`src/rtl/gray_ptr_pkg.sv`:
```
// Shared Gray-pointer helpers and synchronizer limits for the async FIFO pointer logic.
package gray_ptr_pkg;

    // Legal synchronizer depths.
    localparam int unsigned STAGES_MIN = 2;
    localparam int unsigned STAGES_MAX = 4;

    // Widest pointer the helpers handle; callers zero-extend and truncate.
    localparam int unsigned PTR_MAX_W = 32;

    typedef logic [PTR_MAX_W-1:0] ptr_word_t;

    // Gray to binary: each binary bit is the XOR of all Gray bits at or above it.
    function automatic ptr_word_t gray2bin(input ptr_word_t g);
        ptr_word_t b;
        b[PTR_MAX_W-1] = g[PTR_MAX_W-1];
        for (int i = PTR_MAX_W - 2; i >= 0; i--) begin
            b[i] = b[i+1] ^ g[i];
        end
        return b;
    endfunction

    // Binary to Gray.
    function automatic ptr_word_t bin2gray(input ptr_word_t b);
        return b ^ (b >> 1);
    endfunction

endpackage

```
`src/rtl/sync_chain.sv`:
```
// Plain multi-flop synchronizer: STAGES back-to-back flops, no logic between stages.
module sync_chain
    import gray_ptr_pkg::*;
#(
    parameter int unsigned WIDTH  = 1,
    parameter int unsigned STAGES = 2
) (
    input  logic             clk,
    input  logic             rst,
    input  logic [WIDTH-1:0] d,
    output logic [WIDTH-1:0] q
);

    if (STAGES < STAGES_MIN || STAGES > STAGES_MAX) begin : g_bad_stages
        $error("sync_chain: STAGES=%0d outside %0d..%0d", STAGES, STAGES_MIN, STAGES_MAX);
    end

    logic [WIDTH-1:0] stage_q [STAGES];

    // Shift the foreign-domain sample through the chain; reset clears in-flight samples.
    always_ff @(posedge clk or posedge rst) begin
        if (rst) begin
            for (int i = 0; i < STAGES; i++) begin
                stage_q[i] <= '0;
            end
        end else begin
            stage_q[0] <= d;
            for (int i = 1; i < STAGES; i++) begin
                stage_q[i] <= stage_q[i-1];
            end
        end
    end

    assign q = stage_q[STAGES-1];

endmodule

```
`src/rtl/gray_ptr_sync.sv`:
```
// Gray pointer synchronizer: brings a foreign-domain Gray pointer across, converts it to
// binary and reports the per-sample advance, a change pulse and a sticky illegal-step flag.
module gray_ptr_sync
    import gray_ptr_pkg::*;
#(
    parameter int unsigned WIDTH  = 4,
    parameter int unsigned STAGES = 2
) (
    input  logic           clk,
    input  logic           rst,
    input  logic [WIDTH:0] d_in,
    input  logic           err_clr,
    output logic [WIDTH:0] d_out,
    output logic [WIDTH:0] bin_out,
    output logic [WIDTH:0] delta,
    output logic           chg,
    output logic           err
);

    localparam int unsigned PTR_W = WIDTH + 1;
    // Largest legal advance per sample: one full FIFO depth.
    localparam logic [PTR_W-1:0] MAX_STEP = {1'b1, {WIDTH{1'b0}}};

    if (WIDTH < 1 || PTR_W > PTR_MAX_W) begin : g_bad_width
        $error("gray_ptr_sync: WIDTH=%0d unsupported", WIDTH);
    end

    logic [PTR_W-1:0] d_sync;
    logic [PTR_W-1:0] d_prev_q;
    logic [PTR_W-1:0] bin_cur;
    logic [PTR_W-1:0] bin_prev;
    logic [PTR_W-1:0] delta_d;
    logic             chg_d;
    logic             viol;
    logic             err_d;

    logic [PTR_W-1:0] bin_q;
    logic [PTR_W-1:0] delta_q;
    logic             chg_q;
    logic             err_q;

    sync_chain #(
        .WIDTH  (PTR_W),
        .STAGES (STAGES)
    ) u_sync_chain (
        .clk (clk),
        .rst (rst),
        .d   (d_in),
        .q   (d_sync)
    );

    // Remember the previous synchronized sample to detect movement.
    always_ff @(posedge clk or posedge rst) begin
        if (rst) begin
            d_prev_q <= '0;
        end else begin
            d_prev_q <= d_sync;
        end
    end

    // Binary view of current and previous samples, advance and violation detection.
    always_comb begin
        bin_cur  = PTR_W'(gray2bin(ptr_word_t'(d_sync)));
        bin_prev = PTR_W'(gray2bin(ptr_word_t'(d_prev_q)));
        chg_d    = (d_sync != d_prev_q);
        delta_d  = '0;
        if (chg_d) begin
            // Modulo subtraction makes the top-to-zero wrap a normal +1 step.
            delta_d = bin_cur - bin_prev;
        end
        // Backward moves alias to large advances, so one compare catches both.
        viol  = (delta_d > MAX_STEP);
        // A new violation overrides a clear in the same cycle.
        err_d = viol | (err_q & ~err_clr);
    end

    // Register the decoded outputs so bin_out, delta, chg and err line up.
    always_ff @(posedge clk or posedge rst) begin
        if (rst) begin
            bin_q   <= '0;
            delta_q <= '0;
            chg_q   <= 1'b0;
            err_q   <= 1'b0;
        end else begin
            bin_q   <= bin_cur;
            delta_q <= delta_d;
            chg_q   <= chg_d;
            err_q   <= err_d;
        end
    end

    assign d_out   = d_sync;
    assign bin_out = bin_q;
    assign delta   = delta_q;
    assign chg     = chg_q;
    assign err     = err_q;

endmodule

```
`config.mk`:
```
export PLATFORM = ihp-sg13g2
export DESIGN_NAME = gray_ptr_sync
export DESIGN_NICKNAME = d
export VERILOG_FILES = /design/src/rtl/gray_ptr_pkg.sv /design/src/rtl/sync_chain.sv /design/src/rtl/gray_ptr_sync.sv
export SDC_FILE = /design/constraint.sdc
export NUM_CORES = 1
export LEC_CHECK = 0
export ABC_CLOCK_PERIOD_IN_PS = 2050
export BUFFER_PORTS_ARGS = -buffer_cell sg13g2_buf_2
export CAP_MARGIN = 10
export CORE_MARGIN = 22
export CORE_UTILIZATION = 35
export DETAILED_ROUTE_END_ITERATION = 10
export HOLD_SLACK_MARGIN = 0.06
export PLACE_DENSITY = 0.55
export SLEW_MARGIN = 10
export SYNTH_ARGS = -nofsm -noshare
export SYNTH_HDL_FRONTEND = slang
export SYNTH_SLANG_ARGS = --single-unit
```
`constraint.sdc`:
```
create_clock -name clk -period 2.05 [get_ports clk]
set_input_delay 0.5125 -clock clk [delete_from_list [all_inputs] [get_ports clk]]
set_output_delay 0.5125 -clock clk [all_outputs]
set_load 0.05 [all_outputs]
```
# Word-level counts from Yosys, hierarchy flattened

Index checks and enable logic that the tools add are counted.
W data, S select, Z words.

$add $sub $neg: 1
Magnitude comparators: 1
Equal/unequal tests: 1
Muxes and demuxes: 1
Bitwise logic cells: 11

Operators with widths:

| kind                 | number |
|---|---|
| $xor A1 B1 Y1        | 8 |
| $gt A5 B5 Y1 const B | 1 |
| $mux W5              | 1 |
| $ne A5 B5 Y1         | 1 |
| $sub A5 B5 Y5        | 1 |
| $and A1 B1 Y1        | 1 |
| $not A1 Y1           | 1 |
| $or A1 B1 Y1         | 1 |

Register bits: 27
Logic and storage cells: 22

# Depth between registers and ports, before layout

Gate-level depths: netlist (run 1).

Depth in word-level cells: 8
Depth in mapped cells: 8
Gate-level depth less buffers: 8

# Hierarchy

A second synthesis (run 1) with hierarchy kept.

Cell total of the unflattened synthesis: 121
Area, all modules: 2262.5 µm²

By module, submodules not included:

| module        | instances | cells an instance | area an instance (µm²) | sequential area each (µm²) |
|---|---|---|---|---|
| gray_ptr_sync | 1         | 105               | 1729.1                 | 783.8 |
| sync_chain    | 1         | 16                | 533.4                  | 489.9 |

# Least setup slack after synthesis (run 1)

No wires, ideal clock.

Kind: register to register
From: reg u_sync_chain.stage_q, in the netlist u_sync_chain.q[4]
To: reg delta_q[4] (netlist: delta[4])
Setup time: 0.123 ns
Arrival: 1.463 ns
Data required time: 1.927 ns
Setup slack: 0.464 ns
Stages on the path, launching flop included: 8
Period minus slack after synthesis: 1.586 ns
Cell sequence: dfrbpq_1 -> xnor2_1 -> xnor2_1 -> xnor2_1 -> a221oi_1 -> o21ai_1 -> a21o_1 -> mux4_1

Cells in the longest elaborated chain, start to end: 6
Elaborated cells between the ends (all ways): 7

Ends and longest elaborated chain:

| item                             | line                | source |
|---|---|---|
| start: declaration               | sync_chain.sv:18    | `logic [WIDTH-1:0] stage_q [STAGES];` |
| start signal: indexed assignment | sync_chain.sv:29    | `stage_q[i] <= stage_q[i-1];` |
| $xor A1 B1 Y1 * (2 in series)    | gray_ptr_pkg.sv:18  | `b[i] = b[i+1] ^ g[i];` |
| via bin_cur[2]                   | gray_ptr_sync.sv:30 | `logic [PTR_W-1:0] bin_cur;` |
| $xor A1 B1 Y1 (2 in series)      | gray_ptr_pkg.sv:18  |  |
| $sub A5 B5 Y5 *                  | gray_ptr_sync.sv:69 | `delta_d = bin_cur - bin_prev;` |
| $mux W5 *                        | gray_ptr_sync.sv:67 | `if (chg_d) begin` |
| via delta_d[4]                   | gray_ptr_sync.sv:32 | `logic [PTR_W-1:0] delta_d;` |
| end signal: assignment           | gray_ptr_sync.sv:86 | `delta_q <= delta_d;` |
| end: declaration                 | gray_ptr_sync.sv:38 | `logic [PTR_W-1:0] delta_q;` |

The timed path passes the listed nets; every way through them passes the cells marked *.

# Final worst setup path (run 1)

From: reg d_prev_q[3]
To: reg delta_q[4] (netlist: delta[4])

Cells in the longest elaborated chain, start to end: 6
Elaborated cells between the ends (all ways): 7

Ends and longest elaborated chain:

| item                        | line                | source |
|---|---|---|
| start: declaration          | gray_ptr_sync.sv:29 | `logic [PTR_W-1:0] d_prev_q;` |
| start signal: assignment    | gray_ptr_sync.sv:57 | `d_prev_q <= d_sync;` |
| $xor A1 B1 Y1 (4 in series) | gray_ptr_pkg.sv:18  |  |
| $sub A5 B5 Y5               | gray_ptr_sync.sv:69 |  |
| $mux W5 *                   | gray_ptr_sync.sv:67 |  |
| via delta_d[4]              | gray_ptr_sync.sv:32 |  |

Marks and branches as above.

==> results.md, run 1 <==
* Seq pwr share at 0.614
* GRT overflow at 0
* CP max FO at 6
* Antenna Cells at 0
* Root buffer cell: buf_4
* Max Cap Viol at 0
* Top-Level Pins at 25
* Startpoint types: flip-flop
* Syn Std Cell Area at slightly above 2000 um^2
* Placed Area at ~2300 um^2
* DP Cell Count at ~120
* Post-synthesis average cell area at ~21 um^2
* FMAX at around 530 MHz
* CTS H-tree lvls at 2
* Setup repair bufs after CTS at 0
* Wl on Metal2 at roughly 1.7 mm
* FILL cells at about 370
* Later-pin clock latency in the skew report at 0.19 ns
* DRC violation count after routing at 0
* RD Place Congestion at 0.489
* Initial DRC count at 31
* Worst hold path class: flip-flop to flip-flop
* Primary FF master, synth: dfrbpq_1
* Synth top area cells: dfrbpq_1, xnor2_1, o21ai_1
* Worst-path clk slew at roughly 0.050 ns
* Yosys warns at 1
* Sw frac at 0.251
* Max-fanout violation count at 0
* Share of layout cells above drive strength 1 at 0.231
* CTS tree: done
* Die Height at between 100 and 150 um
* Combinational Power Share at 0.233
* Post-synth cell types at 20
* Post-synth top area share at 0.614
* Worst R2R End: delta[4]
* Non-filler cells, final at 130
* Critical Path Sink: delta[4]
* Worst hold slack at 0.197 ns
* Critical Path Start: d_prev_q[3]
* Cts repair resizes at 0
* Number of global-route vias before repair at between 700 and 800
* Number of CTS-inserted buffers at 5
* Crit path DAT at roughly 2.0 ns
* Die width at roughly 120 um
* Final core utilization at 0.407
* Metal3 Wirelength at 1.24 mm
* # Taps at 0
* Path depth of the worst reg2reg path at 7
* Power Density at 536 nW/um^2
* Wire length on Metal4 at 26 um
* Clock sink count at 26
* Via count at approximately 730
* Antenna violations before repair at 0
* First-pass GRT wire length at between 4 and 5 mm
* Worst-Margin Slew at between 0.3 and 0.4 ns
* Tcrit/Tclk final at 0.916
* Final min period at approximately 1.9 ns
* Clock Tree Buf Depth at 2
* Final WL at ~3.0 mm
* Seq/Total Area, Yosys at 0.614
* Drt pass-1 iters at 4
* Skew final at 0.00268 ns
* Initial cell density of the core at 0.358
* Gr usage total at 0.0308
* Worst r2r src: d_prev_q[3]
* Nets@finish at 138
* Post-route setup TNS at 0 ns
* Top cells by count, synth: dfrbpq_1, xnor2_1, inv_1
* Quantity of hold-fixing buffers added after cts at 0
* Kind of critical path: flip-flop to flip-flop
* Total core area at 5810 um^2
* Site Rows at 20
* Slew Viols, Final at 0
* Via density at between 5 and 6
* Outcome: completed
* Cell with the most instances after synthesis: dfrbpq_1
* Psw at 0.317 mW
* Final Cell Area at between 2000 and 2500 um^2
* Final setup fails at 0
* Die Area at ~15,000 um^2
* Worst path required time at 2.13 ns
* Synth Instances at slightly above 100
* Largest net degree at the start of global routing at 9
* P_leak at between 200 and 250 nW
* Dominant cell type by area after synthesis: dfrbpq_1
* Drt wl/cell at roughly 23 um
* Critical Path End Type: flip-flop
* ANT nets after route at 0
* RSZ-0062 raised after global routing: no
* Detail Placement HPWL at 2.41 mm
* Peak VDD IR at between 0.007 and 0.008 V
* Pre-CTS WS at between 0.2 and 0.25 ns
* IO Port Bufs at 24
* P_int at 0.949 mW
* Synthesized net count at about 110
* Worst setup margin at 0.171 ns
* Final-report hold violation count at 0
* R2R Setup Slk at ~0.17 ns
* Relative slew slack at 0.862
* Clk pwr share at 0.153
* Total power draw at roughly 1.3 mW
* Area added between synthesis and finish at 13.8%
* Synth Register Bits at 26
layer usage:
layer,share of wire,vias to the layer above,GRT usage
Metal4,0.0087,0,0
Metal2,0.58,317,0.0814
Metal1,-,407,-
Metal3,0.41,9,0.0465
Metal5,0,-,0
sequential cells by signal (all words and copies together), names as in the netlist:
register	flops
u_sync_chain.q	5
bin_out	5
err	1
d_prev_q	4
u_sync_chain.stage_q	5
chg	1
delta	5
cells in the final DEF (no fill, tap or decap):
cell type,netlist,layout
xor2_1,4,4
mux4_1,1,1
dfrbpq_1,26,26
nor2b_1,1,1
or2_1,2,2
o21ai_1,7,7
a21oi_1,2,2
buf_1,7,5
xnor2_1,17,17
nor2_1,4,4
and2_1,1,1
nand2b_1,3,3
mux2_2,1,1
a22oi_1,3,3
inv_1,9,11
nand4_1,1,1
a221oi_1,2,2
buf_2,0,24
nor3_1,5,5
buf_4,0,5
a21o_1,2,2
nand2_1,3,3
power by group through the flow:
stage / registers (mW) / logic, mW / clock network (mW)
detailed placement: 0.786 / 0.300 / 0
CTS: 0.778 / 0.300 / 0.203
floorplan: 0.881 / 0.124 / 0
global route: 0.782 / 0.316 / 0.221
global placement: 0.784 / 0.294 / 0
finish: 0.778 / 0.295 / 0.194
cell families (layout without fill, tap and decap cells):
kind of cell,Yosys count,count (layout),synth area share
compound gates,16,16,0.0812
flops,26,26,0.614
mux,2,2,0.0280
xor+xnor,21,21,0.147
buf+inv,16,45,0.0481
simple gates,20,20,0.0822
worst min-delay path by stage:
stage,start,end,depth (start not counted)
CTS,u_sync_chain.stage_q[7],u_sync_chain.q[2],0
finish,u_sync_chain.stage_q[7],u_sync_chain.q[2],0
global route,u_sync_chain.stage_q[7],u_sync_chain.q[2],0
global placement,u_sync_chain.stage_q[5],u_sync_chain.q[0],0
detailed placement,u_sync_chain.stage_q[5],u_sync_chain.q[0],0
floorplan,u_sync_chain.stage_q[5],u_sync_chain.q[0],0
final cells by class:
type	instances	area, um^2	area share
clock buffer	5	72.6	0.0307
clock inverter	2	10.9	0.00461
inverter	9	49.0	0.0207
multi-input combinational	59	702	0.297
sequential	26	1270	0.539
timing repair buffer	29	254	0.108
worst max-delay path, stage by stage, from the launching register on:
cell and delay [ns]:
dfrbpq_1 0.26, xnor2_1 0.30, xnor2_1 0.28, nand2_1 0.13
a221oi_1 0.32, o21ai_1 0.15, a21o_1 0.15, mux4_1 0.19
No activity file was read; power rests on OpenSTA's default activity.
==> inputs of run 2 (changes only) <==
Settings changed: CELL_PAD_IN_SITES_DETAIL_PLACEMENT set to 1, CELL_PAD_IN_SITES_GLOBAL_PLACEMENT set to 1, PLACE_DENSITY 0.55 to 0.65.
==> run 2 against run 1 <==
Compared with the run above: maximum frequency rose by 3.5%; critical path type unchanged; setup slack improved by 0.063 ns; clock power barely moved; die area did not move.
==> results.md, run 2 (synthesis gave the netlist of run 1 again) <==
* Initial DRC count at 10
* Critical Path End Type: flip-flop
* Worst path bufs/invs at 0
* CP top delay family: compound AO/OA/AOI/OAI gates
* FMAX at around 550 MHz
* Clock sink count at 26
* Grt Metal3 use at 0.0515
* Share of layout cells above drive strength 1 at 0.231
* Max-fanout violation count at 0
* Post-route setup TNS at 0 ns
* Final min period at 1.82 ns
* RD Place Congestion at 0.494
* Cts repair resizes at 0
* Global routing's busiest layer: Metal2
* Worst hold path class: flip-flop to flip-flop
* DP Cell Count at between 100 and 150
* Total core area at around 5800 um^2
* Total power draw at between 1 and 1.5 mW
* Tcrit/Tclk final at 0.886
* Drt pass-1 iters at 4
* Kind of critical path: flip-flop to flip-flop
* Detail Placement HPWL at 2.60 mm
* Max Cap Viol at 0
* GRT overflow at 0
* DRC violation count after routing at 0
* RSZ-0062 raised after global routing: no
* Power Density at ~540 nW/um^2
* Hold endpoint: u_sync_chain.q[1]
* Gr usage total at 0.0334
* P_leak at about 220 nW
* Worst Hold Depth at 0
* Startpoint types: flip-flop
* Worst-path clk slew at 0.05 ns
* ANT nets after route at 0
* Die width at about 120 um
* Final-report hold violation count at 0
* CTS H-tree lvls at 2
* Commonest non-fill, non-tap cell in the layout: dfrbpq_1
* R2R Setup Slk at ~0.23 ns
* Most frequent cells in the layout: dfrbpq_1, buf_2, xnor2_1, inv_1, o21ai_1
* Critical-path cell list: xnor2_1 -> xnor2_1 -> nand2_1 -> a221oi_1 -> o21ai_1 -> a21o_1 -> mux4_1
* FILL cells at 400
* Critical path's slowest cell: a221oi_1
* IO Port Bufs at 24
* Area added between synthesis and finish at 13.8%
* Nets@finish at about 140
* Later-pin clock latency in the skew report at 0.19 ns
* Final WL at 3.27 mm
* Top-Level Pins at 25
* Worst R2R End: delta[4]
* Initial cell density of the core at 0.358
* Number of CTS-inserted buffers at 5
* Clock Tree Buf Depth at 2
* Peak VDD IR at roughly 0.0051 V
* Final setup fails at 0
* Metal4 Usage GRT at 0
* Non-filler cells, final at 130
* Number of global-route vias before repair at between 700 and 800
* Worst r2r src: d_prev_q[3]
* Worst path required time at approximately 2.1 ns
* Metal2 Usage GRT at 0.0868
* # Taps at 0
* Final core utilization at 0.407
* Drt wl/cell at about 25 um
* Root buffer cell: buf_4
* Die Height at 121 um
* Antenna Cells at 0
* Relative slew slack at 0.866
* Crit path top cell by count: xnor2_1
* Hold_sp: u_sync_chain.stage_q[6]
* Quantity of hold-fixing buffers added after cts at 0
* Crit path DAT at 1.90 ns
* Outcome: completed
* Skew final at between 0.002 and 0.003 ns
* Slew Viols, Final at 0
* Path depth of the worst reg2reg path at 7
* Via density at about 5.6
* First-pass GRT wire length at 5.09 mm
* Via count at ~730
* Die Area at around 15,000 um^2
* Largest net degree at the start of global routing at 9
* Antenna violations before repair at 0
* Site Rows at 20
* CP max FO at 5
* Worst-Margin Slew at roughly 0.34 ns
* CTS tree: done
* Slowest cell delay on critical path at between 0.3 and 0.4 ns
* Setup repair bufs after CTS at 0
run 2: area by class of cell:
type | instances | area, um^2 | share of cell area
clock buffers | 5 | 72.6 | 0.0307
flip-flops and latches | 26 | 1270 | 0.539
repair buffers | 29 | 254 | 0.108
inverters | 9 | 49.0 | 0.0207
multi-input cells | 59 | 702 | 0.297
clock inverters | 2 | 10.9 | 0.00461
run 2: stage by stage:
| stage | setup slack (ns) | area [um^2] | hold slack [ns] |
|---|---|---|---|
| 2_1_floorplan | 0.464 | 2080 | 0.184 |
| 3_3_place_gp | 0.356 | 2280 | 0.184 |
| 3_5_place_dp | 0.260 | 2280 | 0.186 |
| 4_1_cts | 0.254 | 2360 | 0.199 |
| 5_1_grt | 0.0872 | 2360 | 0.205 |
| 6_report | 0.234 | 2360 | 0.197 |
run 2: layer usage:
metal   vias to the layer above  routed length (um)  share of wire
Metal4                        0                  34          0.010
Metal3                        4                1410           0.43
Metal2                      310                1830           0.56
Metal1                      412                   -              -
Metal5                        -                   0              0
run 2: how the worst max path moves through the flow:
stage / from / endpoint / slack (ns) / cells after the start
5_1_grt: d_prev_q[3] / delta[4] / 0.09 / 7
4_1_cts: d_prev_q[3] / delta[4] / 0.25 / 7
2_1_floorplan: u_sync_chain.q[4] / delta[4] / 0.46 / 7
3_5_place_dp: d_prev_q[3] / delta[4] / 0.26 / 7
6_report: d_prev_q[3] / delta[4] / 0.23 / 7
3_3_place_gp: d_prev_q[3] / delta[4] / 0.36 / 7
run 2: report_power, final:
group,total (mW),internal (mW),switching [mW]
clock network,0.193,0.0929,0.100
registers,0.778,0.759,0.0193
logic,0.296,0.0977,0.199
==> inputs of run 3 (changes only) <==
Settings changed: CORE_UTILIZATION 35 to 30, PLACE_DENSITY 0.65 to 0.57, SYNTH_HIERARCHICAL set to 1.
==> run 3 against run 2 <==
Compared with the run above: maximum frequency increased by 23%; total power is 4.4% lower; core utilization down 5.4 points; routed wire length up 11%; synthesized area is 9.0% higher; critical path depth is 1 higher; critical path type unchanged; largest cell class unchanged; largest power group unchanged.
==> results.md, run 3 <==
* Drt wl/cell at between 20 and 25 um
* Commonest non-fill, non-tap cell in the layout: dfrbpq_1
* IO Port Bufs at 24
* Worst R2R End: err
* Tcrit/Tclk final at 0.721
* Critical Path Start: u_sync_chain/q[3]
* Outcome: completed
* Primary FF master, synth: dfrbpq_1
* ANT nets after route at 0
* Share of layout cells above drive strength 1 at 0.212
* Worst Hold Depth at 0
* Worst-Margin Slew at roughly 0.34 ns
* RD Place Congestion at around 0.51
* Initial cell density of the core at 0.315
* Final-report hold violation count at 0
* CTS H-tree lvls at 2
* Site Rows at 22
* Area of the multi-input gates at ~850 um^2
* Max Cap Viol at 0
* Largest net degree at the start of global routing at 9
* Synthesized net count at about 130
* Synth Instances at 121
* GRT overflow at 0
* Clock sink count at 26
* Yosys warns at 4
* R2R Setup Slk at roughly 0.57 ns
* Final setup fails at 0
* Quantity of hold-fixing buffers added after cts at 0
* Psw at roughly 0.3 mW
* Nets@finish at between 150 and 200
* Setup repair bufs after CTS at 0
* Worst r2r src: u_sync_chain/q[3]
* Die Height at between 100 and 150 um
* Final WL at 3.65 mm
* CP max FO at 8
* Skew final at 0.00458 ns
* Root buffer cell: buf_4
* Critical Path End Type: flip-flop
* Placed Area at 2450 um^2
* Total core area at roughly 7000 um^2
* Critical path's slowest cell: dfrbpq_1
* Via count at roughly 890
* Dominant cell type by area after synthesis: dfrbpq_1
* Peak VDD IR at ~0.0032 V
* Critical Path Sink: err
* FF/Latch Area at between 1000 and 1500 um^2
* Worst path required time at 2.13 ns
* FILL cells at between 500 and 600
* Final min period at between 1 and 1.5 ns
* Startpoint types: flip-flop
* Worst-path clk slew at about 0.050 ns
* Syn Std Cell Area at 2260 um^2
* Most frequent cells in the layout: dfrbpq_1, buf_2, xnor2_1, buf_1, nor2b_1
* Final Cell Area at between 2000 and 3000 um^2
* Detail Placement HPWL at approximately 2.9 mm
* Gr usage total at 0.0313
* Post-synth cell types at 27
* Antenna Cells at 0
* Path depth of the worst reg2reg path at 8
* DRC violation count after routing at 0
* Drt pass-1 iters at 4
* First-pass GRT wire length at 5.93 mm
* Cell with the most instances after synthesis: dfrbpq_1
* Worst hold path class: flip-flop to flip-flop
* Sw frac at 0.241
* Kind of critical path: flip-flop to flip-flop
* # Taps at 0
* Area added between synthesis and finish at 12.2%
* CTS tree: done
* Die Area at roughly 17,000 um^2
* Top-Level Pins at 25
* Max-fanout violation count at 0
* Critical-path cell list: xnor2_1 -> inv_2 -> xnor2_1 -> inv_4 -> nand3_1 -> a22oi_1 -> nor4_1 -> or3_1
* P_int at approximately 0.9 mW
* Antenna violations before repair at 0
* Synth top area cells: dfrbpq_1, xnor2_1, a221oi_1
* Crit path top cell by count: xnor2_1
* Power Density at about 480 nW/um^2
* RSZ-0062 raised after global routing: no
* Clk pwr share at 0.165
* Via density at 5.86
* Cts repair resizes at 0
* Later-pin clock latency in the skew report at about 0.19 ns
* Die width at 131 um
* Initial DRC count at just over 60
* Crit path DAT at 1.56 ns
* Synth Register Bits at 26
* Seq/Total Area, Yosys at 0.563
* Slew Viols, Final at 0
* FMAX at between 600 and 700 MHz
* Relative slew slack at 0.865
* Post-synth top area share at 0.563
* Seq pwr share at 0.625
* Post-route setup TNS at 0 ns
* Post-synthesis average cell area at 18.7 um^2
* Slowest cell delay on critical path at around 0.26 ns
* Number of CTS-inserted buffers at 5
* P_leak at ~290 nW
* Number of global-route vias before repair at ~990
* Clock Tree Buf Depth at 2
* Combinational Power Share at 0.210
* Top cells by count, synth: dfrbpq_1, xnor2_1, buf_1
## run 3: metal layers
layer,share of wire,vias up,wire length [um],global-route usage
Metal5,0,-,0,0
Metal4,0.013,0,49,0
Metal3,0.47,8,1730,0.0535
Metal2,0.51,391,1870,0.0739
Metal1,-,486,-,-
## run 3: area by class of cell
type                    count  area share
inverters                   7      0.0186
flip-flops and latches     26       0.502
clock inverters             2     0.00429
multi-input cells          78       0.335
repair buffers             33       0.112
clock buffers               5      0.0286
## run 3: how the worst min path moves through the flow
stage	start	endpoint
after floorplan	u_sync_chain/stage_q[5]	u_sync_chain/q[0]
after global placement	u_sync_chain/stage_q[6]	u_sync_chain/q[1]
after detailed placement	u_sync_chain/stage_q[5]	u_sync_chain/q[0]
after CTS	u_sync_chain/stage_q[8]	u_sync_chain/q[3]
after global routing	u_sync_chain/stage_q[8]	u_sync_chain/q[3]
final	u_sync_chain/stage_q[8]	u_sync_chain/q[3]
## run 3: kinds of logic (layout without fill, tap and decap cells)
family | Yosys count | after routing | share of synthesized area
DFF | 26 | 26 | 0.563
buffers and inverters | 17 | 47 | 0.0609
xor gates and xnor gates | 16 | 16 | 0.103
AOI/OAI and AO/OA | 17 | 17 | 0.0810
and+or+nand+nor | 43 | 43 | 0.176
muxes | 2 | 2 | 0.0160
## run 3: stage by stage
stage | instances | power, mW | setup slack (ns) | hold WS [ns] | util
finish | 151 | 1.21 | 0.573 | 0.196 | 0.353
CTS | 151 | 1.23 | 0.543 | 0.195 | 0.353
floorplan | 121 | 0.956 | 0.376 | 0.184 | -
global placement | 144 | 1.02 | 0.600 | 0.184 | 0.342
global route | 151 | 1.27 | 0.418 | 0.199 | 0.353
detailed placement | 144 | 1.02 | 0.567 | 0.185 | 0.342
## run 3: power by group through the flow
| stage | registers, mW | clock network [mW] | logic [mW] |
|---|---|---|---|
| floorplan | 0.839 | 0 | 0.117 |
| finish | 0.757 | 0.201 | 0.255 |
| CTS | 0.758 | 0.210 | 0.260 |
| detailed placement | 0.766 | 0 | 0.259 |
| global route | 0.760 | 0.229 | 0.277 |
| global placement | 0.765 | 0 | 0.257 |
## run 3: worst max-delay path, delay by kind of cell (launching register included)
family	cells	cell delay, ns
AO/OA/AOI/OAI	1	0.23
XOR/XNOR	2	0.32
buffers and inverters	2	0.12
flip-flops	1	0.26
AND/OR/NAND/NOR	3	0.43
